===== config.mk =====
export PLATFORM = ihp-sg13g2
export DESIGN_NAME = li_upsampler_4x
export DESIGN_NICKNAME = d
export VERILOG_FILES = /design/src/rtl/li_upsampler_4x_pkg.sv /design/src/rtl/li_upsampler_4x_channel.sv /design/src/rtl/li_upsampler_4x.sv
export SDC_FILE = /design/constraint.sdc
export NUM_CORES = 1
export LEC_CHECK = 0
export BUFFER_PORTS_ARGS = -buffer_cell sg13g2_buf_2
export CAP_MARGIN = 20
export CORE_UTILIZATION = 64
export DETAILED_ROUTE_END_ITERATION = 10
export PLACE_DENSITY = 0.83
export SYNTH_ARGS = -nofsm -noshare
export SYNTH_HDL_FRONTEND = slang
export SYNTH_HIERARCHICAL = 1
export SYNTH_SLANG_ARGS = --single-unit

===== constraint.sdc =====
create_clock -name clock -period 4.75 [get_ports clock]
set_clock_uncertainty 0.2 [all_clocks]
set_input_delay 0.475 -clock clock [delete_from_list [all_inputs] [get_ports clock]]
set_output_delay 0.475 -clock clock [all_outputs]
set_load 0.02 [all_outputs]

===== src/rtl/li_upsampler_4x_pkg.sv =====
// Shared widths and FSM encoding for the 48 kHz -> 192 kHz linear-interpolation upsampler.
package li_upsampler_4x_pkg;

  localparam int DATA_W_DEF     = 18;
  localparam int LOG2_RATIO_DEF = 2;

  typedef enum logic [1:0] {
    ST_EMPTY = 2'd0,
    ST_ONE   = 2'd1,
    ST_RUN   = 2'd2
  } li_state_e;

endpackage


===== src/rtl/li_upsampler_4x_channel.sv =====
// One interpolation datapath: prev/curr sample registers and the registered
// output prev + floor(phase * (curr - prev) / 2^LOG2_RATIO).
module li_channel #(
  parameter int DATA_W     = 18,
  parameter int LOG2_RATIO = 2
) (
  input  logic                  clock,
  input  logic                  reset,
  input  logic                  load,
  input  logic                  update,
  input  logic [LOG2_RATIO-1:0] phase,
  input  logic [DATA_W-1:0]     sample_in,
  output logic [DATA_W-1:0]     li_out
);

  localparam int PW = DATA_W + 1 + LOG2_RATIO;

  logic [DATA_W-1:0]     prev_q, prev_d;
  logic [DATA_W-1:0]     curr_q, curr_d;
  logic [DATA_W-1:0]     out_q, out_d;
  logic signed [DATA_W:0] diff;
  logic signed [PW-1:0]  product;
  logic [DATA_W-1:0]     incr;

  always_comb begin
    prev_d = prev_q;
    curr_d = curr_q;
    if (load) begin
      prev_d = curr_q;
      curr_d = sample_in;
    end

    diff    = $signed({curr_q[DATA_W-1], curr_q}) - $signed({prev_q[DATA_W-1], prev_q});
    product = $signed({{LOG2_RATIO{diff[DATA_W]}}, diff}) *
              $signed({{(DATA_W + 1){1'b0}}, phase});
    // Arithmetic shift floors; the result always lies between prev and curr,
    // so dropping the upper bits cannot lose information.
    incr    = DATA_W'(product >>> LOG2_RATIO);

    out_d = out_q;
    if (update) out_d = prev_q + incr;
  end

  always_ff @(posedge clock or negedge reset) begin
    if (!reset) begin
      prev_q <= '0;
      curr_q <= '0;
      out_q  <= '0;
    end else begin
      prev_q <= prev_d;
      curr_q <= curr_d;
      out_q  <= out_d;
    end
  end

  assign li_out = out_q;

endmodule


===== src/rtl/li_upsampler_4x.sv =====
// Stereo 4x linear-interpolation upsampler: shared phase counter, start-up FSM
// and output strobe around two independent channel datapaths.
//
//   state    | meaning
//   ST_EMPTY | no sample loaded since reset
//   ST_ONE   | one sample loaded; prev still holds the reset value
//   ST_RUN   | prev and curr both real samples; output is valid audio
module li_upsampler_4x
  import li_upsampler_4x_pkg::*;
#(
  parameter int DATA_W     = DATA_W_DEF,
  parameter int LOG2_RATIO = LOG2_RATIO_DEF
) (
  input  logic              clock,
  input  logic              reset,
  input  logic              clken_48,
  input  logic              clken_192,
  input  logic [DATA_W-1:0] LEFT_IN,
  input  logic [DATA_W-1:0] RIGHT_IN,
  output logic [DATA_W-1:0] LI_LEFT,
  output logic [DATA_W-1:0] LI_RIGHT,
  output logic              ready_li,
  output logic              li_strobe
);

  localparam logic [LOG2_RATIO-1:0] PHASE_MAX = '1;

  logic [LOG2_RATIO-1:0] phase_q, phase_d;
  logic                  stb_q, stb_d;
  logic                  strobe_q, strobe_d;
  li_state_e             state_q;
  logic                  ready_q;

  always_comb begin
    phase_d = phase_q;
    // A load restarts the interpolation; without one the phase saturates
    // so a missing 48 kHz pulse holds the last value instead of wrapping.
    if (clken_48)
      phase_d = '0;
    else if (clken_192 && (phase_q != PHASE_MAX))
      phase_d = phase_q + 1'b1;

    stb_d    = clken_192;
    strobe_d = stb_q;
  end

  always_ff @(posedge clock or negedge reset) begin
    if (!reset) begin
      phase_q  <= '0;
      stb_q    <= 1'b0;
      strobe_q <= 1'b0;
    end else begin
      phase_q  <= phase_d;
      stb_q    <= stb_d;
      strobe_q <= strobe_d;
    end
  end

  always_ff @(posedge clock or negedge reset) begin
    if (!reset) begin
      state_q <= ST_EMPTY;
      ready_q <= 1'b0;
    end else begin
      if (clken_48) begin
        case (state_q)
          ST_EMPTY: state_q <= ST_ONE;
          ST_ONE:   state_q <= ST_RUN;
          default:  state_q <= ST_RUN;
        endcase
      end
      if (stb_q && (state_q == ST_RUN)) ready_q <= 1'b1;
    end
  end

  li_channel #(.DATA_W(DATA_W), .LOG2_RATIO(LOG2_RATIO)) u_left (
    .clock     (clock),
    .reset     (reset),
    .load      (clken_48),
    .update    (stb_q),
    .phase     (phase_q),
    .sample_in (LEFT_IN),
    .li_out    (LI_LEFT)
  );

  li_channel #(.DATA_W(DATA_W), .LOG2_RATIO(LOG2_RATIO)) u_right (
    .clock     (clock),
    .reset     (reset),
    .load      (clken_48),
    .update    (stb_q),
    .phase     (phase_q),
    .sample_in (RIGHT_IN),
    .li_out    (LI_RIGHT)
  );

  assign ready_li  = ready_q;
  assign li_strobe = strobe_q;

endmodule


==> results of run 1 <==
==> power by group through the flow <==
stage / Combinational [uW] / Clock [uW] / Sequential [uW]
6_report: 1750 / 1420 / 1640
3_3_place_gp: 1650 / 0 / 1640
5_1_grt: 1910 / 1490 / 1660
4_1_cts: 1720 / 1430 / 1640
2_1_floorplan: 1350 / 0 / 1660
3_5_place_dp: 1700 / 0 / 1650
==> flip-flops by register name, indices dropped and copies added, names as in the netlist <==
signal	flops
u_right/prev_q	18
u_left/curr_q	18
phase_q	2
u_right/li_out	18
state_q	2
u_right/curr_q	18
ready_li	1
li_strobe	1
stb_q	1
u_left/li_out	18
u_left/prev_q	18
==> cell type report <==
| class | instances | area [um2] |
|---|---|---|
| sequential | 115 | 5630 |
| clock inverter | 13 | 70.8 |
| multi-input combinational | 1552 | 16100 |
| timing repair buffer | 220 | 1780 |
| inverter | 67 | 372 |
| clock buffer | 49 | 1500 |
| fill | 1838 | 10900 |
==> how the worst min path moves through the flow <==
stage                             from  slack, ns  depth (start not counted)                  to
floorplan                        stb_q       0.03                          0           li_strobe
global placement              ready_li       0.08                          1            ready_li
finish                     RIGHT_IN[0]       0.07                          3   u_right/curr_q[0]
global route              RIGHT_IN[16]      0.001                          2  u_right/curr_q[16]
CTS                          clken_192     0.0006                          1               stb_q
detailed placement  u_right/li_out[11]       0.08                          2  u_right/li_out[11]
==> timing repair <==
action / 4_1_cts / 5_1_grt
hold endpoints to repair: 0 / 4
setup endpoints to repair: 0 / 4
hold buffers: 0 / 4
setup buffers: 0 / 5
==> cell families (layout without fill, tap and decap cells) <==
kind of cell | after synthesis | count (layout)
and+or+nand+nor | 885 | 885
AOI/OAI and AO/OA | 452 | 452
buffers and inverters | 243 | 349
xor gates and xnor gates | 142 | 142
DFF | 115 | 115
muxes | 73 | 73
==> synthesized netlist by cell type (6+ instances only) <==
library cell / n / area share
a21o_2: 8 / 0.0049
a221oi_1: 52 / 0.032
a21o_1: 29 / 0.015
nand2b_1: 61 / 0.023
buf_8: 12 / 0.012
nand3_1: 92 / 0.035
xor2_1: 34 / 0.021
or4_1: 14 / 0.0085
nor2b_2: 6 / 0.0032
or2_1: 27 / 0.010
xnor2_1: 108 / 0.066
mux2_1: 73 / 0.055
nor2_2: 6 / 0.0027
buf_4: 30 / 0.018
nor2_1: 146 / 0.044
nand2_1: 204 / 0.062
buf_2: 26 / 0.0099
o21ai_1: 178 / 0.068
and4_1: 12 / 0.0073
a21oi_2: 8 / 0.0049
inv_1: 63 / 0.014
nand4_1: 56 / 0.026
nand2_2: 6 / 0.0027
and3_1: 9 / 0.0048
nor2b_1: 36 / 0.014
and2_1: 48 / 0.018
a22oi_1: 50 / 0.023
buf_1: 108 / 0.033
or3_1: 16 / 0.0085
nor4_2: 8 / 0.0073
a21oi_1: 127 / 0.048
nor3_1: 70 / 0.027
dfrbpq_1: 115 / 0.24
nand3b_1: 24 / 0.013
nor4_1: 32 / 0.015
==> metrics by stage <==
| stage | utilization | cell area (um2) | hold WS [ns] |
|---|---|---|---|
| after floorplan | - | 23900 | 0.0293 |
| after global placement | 0.655 | 23800 | 0.0783 |
| after detailed placement | 0.655 | 23800 | 0.0814 |
| after CTS | 0.698 | 25400 | 0.000578 |
| after global routing | 0.701 | 25500 | 0.00100 |
| final | 0.701 | 25500 | 0.0668 |
==> worst max-delay path: stages, from the launching register on <==
cell and delay [ns]:
dfrbpq_1 0.17, buf_1 0.16, nor2b_2 0.09, a221oi_1 0.24
a21o_2 0.19, or4_1 0.14, buf_1 0.16, nand4_1 0.38
a22oi_1 0.27, or3_1 0.16, and2_1 0.20, mux2_1 0.20
a22oi_1 0.18, nand2b_1 0.10, o21ai_1 0.21, a21o_1 0.21
nand4_1 0.13, a221oi_1 0.26, o21ai_1 0.10, a221oi_1 0.16
xnor2_1 0.13, nand3b_1 0.12, a21o_2 0.15, nand3_1 0.04
==> metal layers <==
metal   vias to the layer above  track usage  wire length, um
Metal1                     7000            -                -
Metal2                     6613        0.326            25300
Metal3                      710        0.189            21200
Metal4                       16      0.00571             3840
Metal5                        -            0               63
==> impl_metrics.tcl, run 1 <==
set metrics [dict create \
    outcome "complete, but fails checks" \
    failed_checks "fanout limit" \
    fin_tns_setup_ns 0 \
    antenna_found_initial 0 \
    pwr-share-comb 0.364 \
    dpl.cell_count 1945 \
    die_x_um 228 \
    yosys_warnings 5 \
    final_common_cell "nand2_1" \
    synthDistinctLibCells 40 \
    timing.final.crit_period_ns 4.44 \
    arrival_ns 4.51 \
    core_um2 36400 \
    grt_use_total 0.126 \
    synth-seq-cells 115 \
    vias 14339 \
    start_util 0.657 \
    yosysSeqAreaShare 0.236 \
    reg2reg_depth 23 \
    finalWirelength_um 50500 \
    hold_violations 0 \
    p_sw_frac 0.327 \
    clock_path_buffers 3 \
    p_per_area_nw_per_um2 189 \
    reg2reg_slack_ns 0.31 \
    cts.sinks 115 \
    diodes 0 \
    post_drt_wl_per_cell_um 25.0 \
    detail-route-antenna-nets 0 \
    timing.rr.start "u_right/curr_q[0]" \
    crit_path_start "u_right/curr_q[0]" \
    ys.flop_type "dfrbpq_1" \
    synth_area_per_cell_um2 12.5 \
    p_total_uw 4810 \
    clock_latency_ns 0.37 \
    netlist_instances 1910 \
    hold_path.class "in2reg" \
    setup_viol 0 \
    worstMarginPinSlew_ns 0.562 \
    synth_comb_area_leader "simple AND/OR/NAND/NOR gates" \
    dp_slack_ns 0.394 \
    worst_ep_required_time_ns 4.81 \
    synth_mux_area_frac 0.0554 \
    drv_fanout 1 \
    grt_pass1_wl_um 81400 \
    num_rows 50 \
    grt_pass1_vias 13195 \
    p_clk_frac 0.296 \
    die_h_um 228 \
    cts_tree "built" \
    intPower_uw 3240 \
    slew_viol_final 0 \
    ir_drop_mv 5.70 \
    rsz0062_at_grt "false" \
    drc 0 \
    critPathMaxFanout 8 \
    cts-root-buf "buf_8" \
    p_switching_uw 1570 \
    cts-resized-gates 0 \
    r2r_end "u_right/li_out[17]" \
    grt_max_degree 17 \
    nNetsFinal 2045 \
    syn_nets 1950 \
    via_per_inst 7.11 \
    drtPass1Iterations 5 \
    synth.cell_area_um2 23900 \
    cts_buffers 49 \
    routabilityCongestion 0.492 \
    design.die.area_um2 52100 \
    fin_cells 2016 \
    endpoint "u_right/li_out[17]" \
    cp-end-kind "flop" \
    gr-total-overflow 0 \
    synth_compound_area_frac 0.195 \
    num_tap_cells 0 \
    final_cell_mix "nand2_1, o21ai_1, nor2_1" \
    power_frac_seq 0.341 \
    synthXorXnorAreaFrac 0.0863 \
    drive_gt1_frac 0.0923 \
    dp_hpwl_um 39500 \
    io_pins 78 \
    synthSimpleGateAreaFrac 0.339 \
    fin_ws_ns 0.306 \
    start_kind "flop" \
    cap_violations 0 \
    p_leak_uw 0.824 \
    htreeDepth 5 \
    fmax_mhz 225 \
    maxSlewHeadroom 0.776 \
    areaGrowthSynthToFinish_pct 6.77 \
    finalCritPeriodShare 0.936 \
    clkSlewWorstSetupHoldPaths_ns 0.03 \
    criticalPathCategory "reg2reg" \
    drt_iter0_drc 1227 \
    portBuffers 77 \
]
No activity file was read; power rests on OpenSTA's default activity.
==> run 2: changes to the inputs <==
--- a/config.mk
+++ b/config.mk
@@ -7,9 +7,8 @@
 export LEC_CHECK = 0
 export BUFFER_PORTS_ARGS = -buffer_cell sg13g2_buf_2
 export CAP_MARGIN = 20
-export CORE_UTILIZATION = 64
+export CORE_UTILIZATION = 41
 export DETAILED_ROUTE_END_ITERATION = 10
-export PLACE_DENSITY = 0.83
 export SYNTH_ARGS = -nofsm -noshare
 export SYNTH_HDL_FRONTEND = slang
 export SYNTH_HIERARCHICAL = 1
==> impl_metrics.tcl, run 2 (synthesis results as in run 1) <==
set metrics [dict create \
    nNetsFinal 2041 \
    failed_checks "fanout limit" \
    fin_hold_ws_ns 0.0639 \
    use_metal4 0.00203 \
    grt_busiest_layer "Metal2" \
    portBuffers 77 \
    design.die.area_um2 76400 \
    maxSlewHeadroom 0.839 \
    whs_path_depth 3 \
    post_drt_wl_per_cell_um 26.2 \
    antenna_found_initial 0 \
    timing.final.crit_period_ns 4.42 \
    fin_tns_setup_ns 0 \
    worstPathCellList "buf_1, inv_1, a221oi_1, or4_1, nand3_1, nand4_1, a22oi_1, or3_1, and2_1, mux2_1, a22oi_1, nand2b_1, o21ai_1, a21o_1, nand4_1, a221oi_1, o21ai_1, a221oi_1, xnor2_1, nand3b_1, a21o_2, nand3_1" \
    dp_hpwl_um 41800 \
    fillCellCount 3627 \
    areaGrowthSynthToFinish_pct 6.51 \
    routabilityCongestion 0.496 \
    gr-usage-metal2 0.220 \
    num_rows 63 \
    slew_viol_final 0 \
    critPathMaxStageDelay_ns 0.40 \
    drt_iter0_drc 801 \
    outcome "complete, but fails checks" \
    drive_gt1_frac 0.0919 \
    worst_ep_required_time_ns 4.80 \
    worstMarginPinSlew_ns 0.404 \
    cap_violations 0 \
    ir_drop_mv 5.37 \
    die_h_um 276 \
    arrival_ns 4.47 \
    start_util 0.416 \
    final_cell_mix "nand2_1, o21ai_1, nor2_1" \
    cts_tree "built" \
    criticalPathCategory "reg2reg" \
    path_common_cell "a221oi_1" \
    reg2reg_depth 22 \
    fmax_mhz 226 \
    rsz0062_at_grt "false" \
    p_leak_uw 2.11 \
    finalCritPeriodShare 0.930 \
    die_x_um 276 \
    vias 13926 \
    routed-wl-metal4_um 1930 \
    hold_violations 0 \
    grt_pass1_vias 13363 \
    p_total_uw 4820 \
    hold_path.class "in2reg" \
    critPathMaxFanout 8 \
    grt_pass1_wl_um 83600 \
    dpl_cell_area_um2 23800 \
    final_common_cell "nand2_1" \
    via_per_inst 6.92 \
    clock_latency_ns 0.38 \
    setup_viol 0 \
    dp_slack_ns 0.411 \
    detail-route-antenna-nets 0 \
    p_per_area_nw_per_um2 189 \
    io_pins 78 \
    diodes 0 \
    clock_path_buffers 3 \
    gr-total-overflow 0 \
    drv_fanout 1 \
    cts_buffers 49 \
    clkSlewWorstSetupHoldPaths_ns 0.03 \
    grt_use_total 0.0893 \
    core_um2 57400 \
    drc 0 \
    start_kind "flop" \
    drt-metal2-wl_um 27100 \
    stdcell_area_um2 25400 \
    drtPass1Iterations 5 \
    metal3WireLength_um 23700 \
    grt_max_degree 17 \
    grtUsagemetal3 0.143 \
    cts.sinks 115 \
    fin_ws_ns 0.330 \
    cts-resized-gates 0 \
    finalWirelength_um 52700 \
    cp-end-kind "flop" \
    cts-root-buf "buf_8" \
    crit_slowest_cell "nand4_1" \
    htreeDepth 5 \
    num_tap_cells 0 \
]
run 2: through the flow:
step,instances,util
after floorplan,1910,-
after global placement,1947,0.415
after detailed placement,1947,0.415
after CTS,2010,0.443
after global routing,2012,0.443
final,2012,0.443
run 2: worst paths after layout:
check                                      start            endpoint  slack, ns
worst max-delay path            u_left/prev_q[2]   u_left/li_out[17]       0.33
worst min-delay path                RIGHT_IN[10]  u_right/curr_q[10]       0.06
worst max register to register  u_left/prev_q[2]   u_left/li_out[17]       0.33
worst min register to register          ready_li            ready_li       0.08
max in group asynchronous                  reset   u_left/curr_q[10]       3.16
min in group asynchronous                  reset   u_right/curr_q[9]       0.16
run 2: what timing repair did:
| item | 4_1_cts | 5_1_grt |
|---|---|---|
| setup buffers | 0 | 2 |
| setup endpoints to repair | 0 | 1 |
| hold buffers | 1 | 0 |
| hold endpoints to repair | 1 | 0 |
run 2: metal layers:
| metal | vias up | share of wire |
|---|---|---|
| Metal2 | 6472 | 0.51 |
| Metal5 | - | 0.00046 |
| Metal4 | 4 | 0.037 |
| Metal1 | 6986 | - |
| Metal3 | 464 | 0.45 |
run 2: power breakdown:
| part | switching (uW) | total (uW) | internal, uW |
|---|---|---|---|
| sequential | 98.9 | 1640 | 1540 |
| combinational | 1070 | 1760 | 689 |
| clock | 414 | 1420 | 1010 |
run 2: area by class of cell:
cell class / count / area [um2] / area share
Clock inverter: 13 / 70.8 / 0.00278
Sequential cell: 115 / 5630 / 0.221
Clock buffer: 49 / 1500 / 0.0591
Timing Repair Buffer: 216 / 1720 / 0.0675
Multi-Input combinational cell: 1552 / 16100 / 0.635
Inverter: 67 / 372 / 0.0146
run 2: critical path, delay by kind of cell (launching register included):
| family | cells | cell delay (ns) |
|---|---|---|
| buffers and inverters | 2 | 0.31 |
| AOI/OAI and AO/OA | 9 | 1.60 |
| and+or+nand+nor | 9 | 1.62 |
| xor gates and xnor gates | 1 | 0.13 |
| DFF | 1 | 0.23 |
| muxes | 1 | 0.20 |
==> run 3: changes to the inputs <==
--- a/config.mk
+++ b/config.mk
@@ -5,10 +5,12 @@
 export SDC_FILE = /design/constraint.sdc
 export NUM_CORES = 1
 export LEC_CHECK = 0
+export ABC_AREA = 1
 export BUFFER_PORTS_ARGS = -buffer_cell sg13g2_buf_2
 export CAP_MARGIN = 20
 export CORE_UTILIZATION = 41
 export DETAILED_ROUTE_END_ITERATION = 10
+export PLACE_DENSITY = 0.56
 export SYNTH_ARGS = -nofsm -noshare
 export SYNTH_HDL_FRONTEND = slang
 export SYNTH_HIERARCHICAL = 1
==> impl_metrics.tcl, run 3 <==
set metrics [dict create \
    outcome "complete, but fails checks" \
    failed_checks "fanout limit" \
    drtPass1Iterations 4 \
    synth-seq-cells 115 \
    arrival_ns 3.52 \
    hold_violations 0 \
    critical_path.top_delay_family "simple AND/OR/NAND/NOR gates" \
    ys_top_cells_by_count "nand2_1, inv_1, nor2_1" \
    yosys_warnings 5 \
    die_x_um 241 \
    p_leak_uw 1.47 \
    drive_gt1_frac 0.158 \
    final_cell_mix "nand2_1, inv_1, nor2_1" \
    nNetsFinal 1686 \
    cap_violations 0 \
    crit_buf_inv 1 \
    synth_top_area_share 0.324 \
    maxSlewHeadroom 0.868 \
    yosysMostFrequentCell "nand2_1" \
    routabilityCongestion 0.500 \
    grt_pass1_wl_um 54700 \
    drv_fanout 1 \
    grt_max_degree 17 \
    worstMarginPinSlew_ns 0.332 \
    hold_path.class "in2reg" \
    critPathMaxFanout 7 \
    portBuffers 77 \
    vias 9329 \
    design.die.area_um2 58100 \
    netlist_instances 1491 \
    critPathMaxStageDelay_ns 0.27 \
    crit_slowest_cell "nand3_1" \
    grt_pass1_vias 9460 \
    whs_path_depth 1 \
    grt_use_total 0.0779 \
    setup_viol 0 \
    fmax_mhz 288 \
    ys.flop_type "dfrbpq_1" \
    crit_cells 36 \
    clock_latency_ns 0.37 \
    syn_nets 1531 \
    cts_buffers 49 \
    finalCritPeriodShare 0.731 \
    gr-total-overflow 0 \
    ctsHoldBuffers 0 \
    num_rows 54 \
    drt_iter0_drc 413 \
    areaGrowthSynthToFinish_pct 13.9 \
    final_common_cell "nand2_1" \
    drt-metal2-wl_um 17600 \
    path_common_cell "nand2_2" \
    antenna_found_initial 0 \
    cts-root-buf "buf_8" \
    htreeDepth 5 \
    cts-resized-gates 0 \
    routed-wl-metal4_um 343 \
    dp_hpwl_um 27500 \
    slew_viol_final 0 \
    rsz0062_at_grt "false" \
    clock_path_buffers 3 \
    metal3WireLength_um 15700 \
    start_kind "flop" \
    yosysSeqAreaShare 0.324 \
    synth_area_per_cell_um2 11.7 \
    ir_drop_mv 5.79 \
    detail-route-antenna-nets 0 \
    synth_area_leaders "dfrbpq_1, nand2_1, xnor2_1, nand3_1, nor2_1" \
    die_h_um 241 \
    num_tap_cells 0 \
    drc 0 \
    clkSlewWorstSetupHoldPaths_ns 0.02 \
    timing.final.crit_period_ns 3.47 \
    diodes 0 \
    worst_ep_required_time_ns 4.79 \
    reg2reg_depth 36 \
    via_per_inst 5.63 \
    cp-end-kind "flop" \
    post-cts-setup-buffers 0 \
    post_drt_wl_per_cell_um 20.3 \
    core_um2 41900 \
    start_util 0.415 \
    cts.sinks 115 \
    cts_tree "built" \
    p_per_area_nw_per_um2 201 \
    synthDistinctLibCells 29 \
    synth.cell_area_um2 17400 \
    criticalPathCategory "reg2reg" \
    yosysTopAreaCell "dfrbpq_1" \
    fin_tns_setup_ns 0 \
    io_pins 78 \
    post-route-util 0.473 \
    finalWirelength_um 33700 \
]
-- run 3: cell types whose count changed in the layout (fill, tap and decap cells not counted), sizes merged, moves of 70 or more --
cell	delta
nand2	+243
nor3	-70
inv	+121
mux2	-71
buf	-75
o21ai	-89
-- run 3: area by class of cell --
cell class	count	area, um2
clock buffer	49	1500
clock inverter	13	70.8
fill	2686	22100
inverter	188	1080
multi-input combinational	1152	10400
sequential	115	5630
timing repair buffer	140	1160
-- run 3: metrics by stage --
| step | worst slack [ns] | hold slack [ns] | power [uW] | cells | cell area (um2) |
|---|---|---|---|---|---|
| finish | 1.28 | 0.0380 | 3990 | 1657 | 19800 |
| global route | 0.888 | 0.0126 | 4210 | 1657 | 19800 |
| CTS | 1.24 | 0.0185 | 4020 | 1657 | 19800 |
| detailed placement | 1.29 | 0.0750 | 2590 | 1595 | 18300 |
| global placement | 1.32 | 0.0683 | 2580 | 1595 | 18300 |
| floorplan | 1.89 | 0.0169 | 2310 | 1491 | 17400 |
-- run 3: report_power, final --
part	internal (uW)	switching, uW
sequential	1510	70.9
clock	1010	410
combinational	378	616
total	2890	1100
-- run 3: worst paths after layout --
path	from	to	slack, ns
worst max-delay path	u_left/prev_q[0]	u_left/li_out[16]	1.28
worst min-delay path	clken_192	stb_q	0.04
worst max register to register	u_left/prev_q[0]	u_left/li_out[16]	1.28
worst min register to register	u_right/curr_q[9]	u_right/prev_q[9]	0.08
max in group asynchronous	reset	u_left/prev_q[7]	3.44
min in group asynchronous	reset	u_right/li_out[11]	0.31
-- run 3: cell families (layout without fill, tap and decap cells) --
logic type                Yosys count  in the layout  synth area share
muxes                               2              2           0.00208
xor gates and xnor gates          100            100            0.0834
AOI/OAI and AO/OA                 198            198             0.109
and+or+nand+nor                   852            852             0.402
DFF                               115            115             0.324
buffers and inverters             224            390            0.0799
-- run 3: metal layers --
layer	vias to the layer above	track usage	part of all wire
Metal3	69	0.134	0.47
Metal2	4166	0.182	0.52
Metal5	-	0	0.00030
Metal1	5092	-	-
Metal4	2	0.000376	0.010
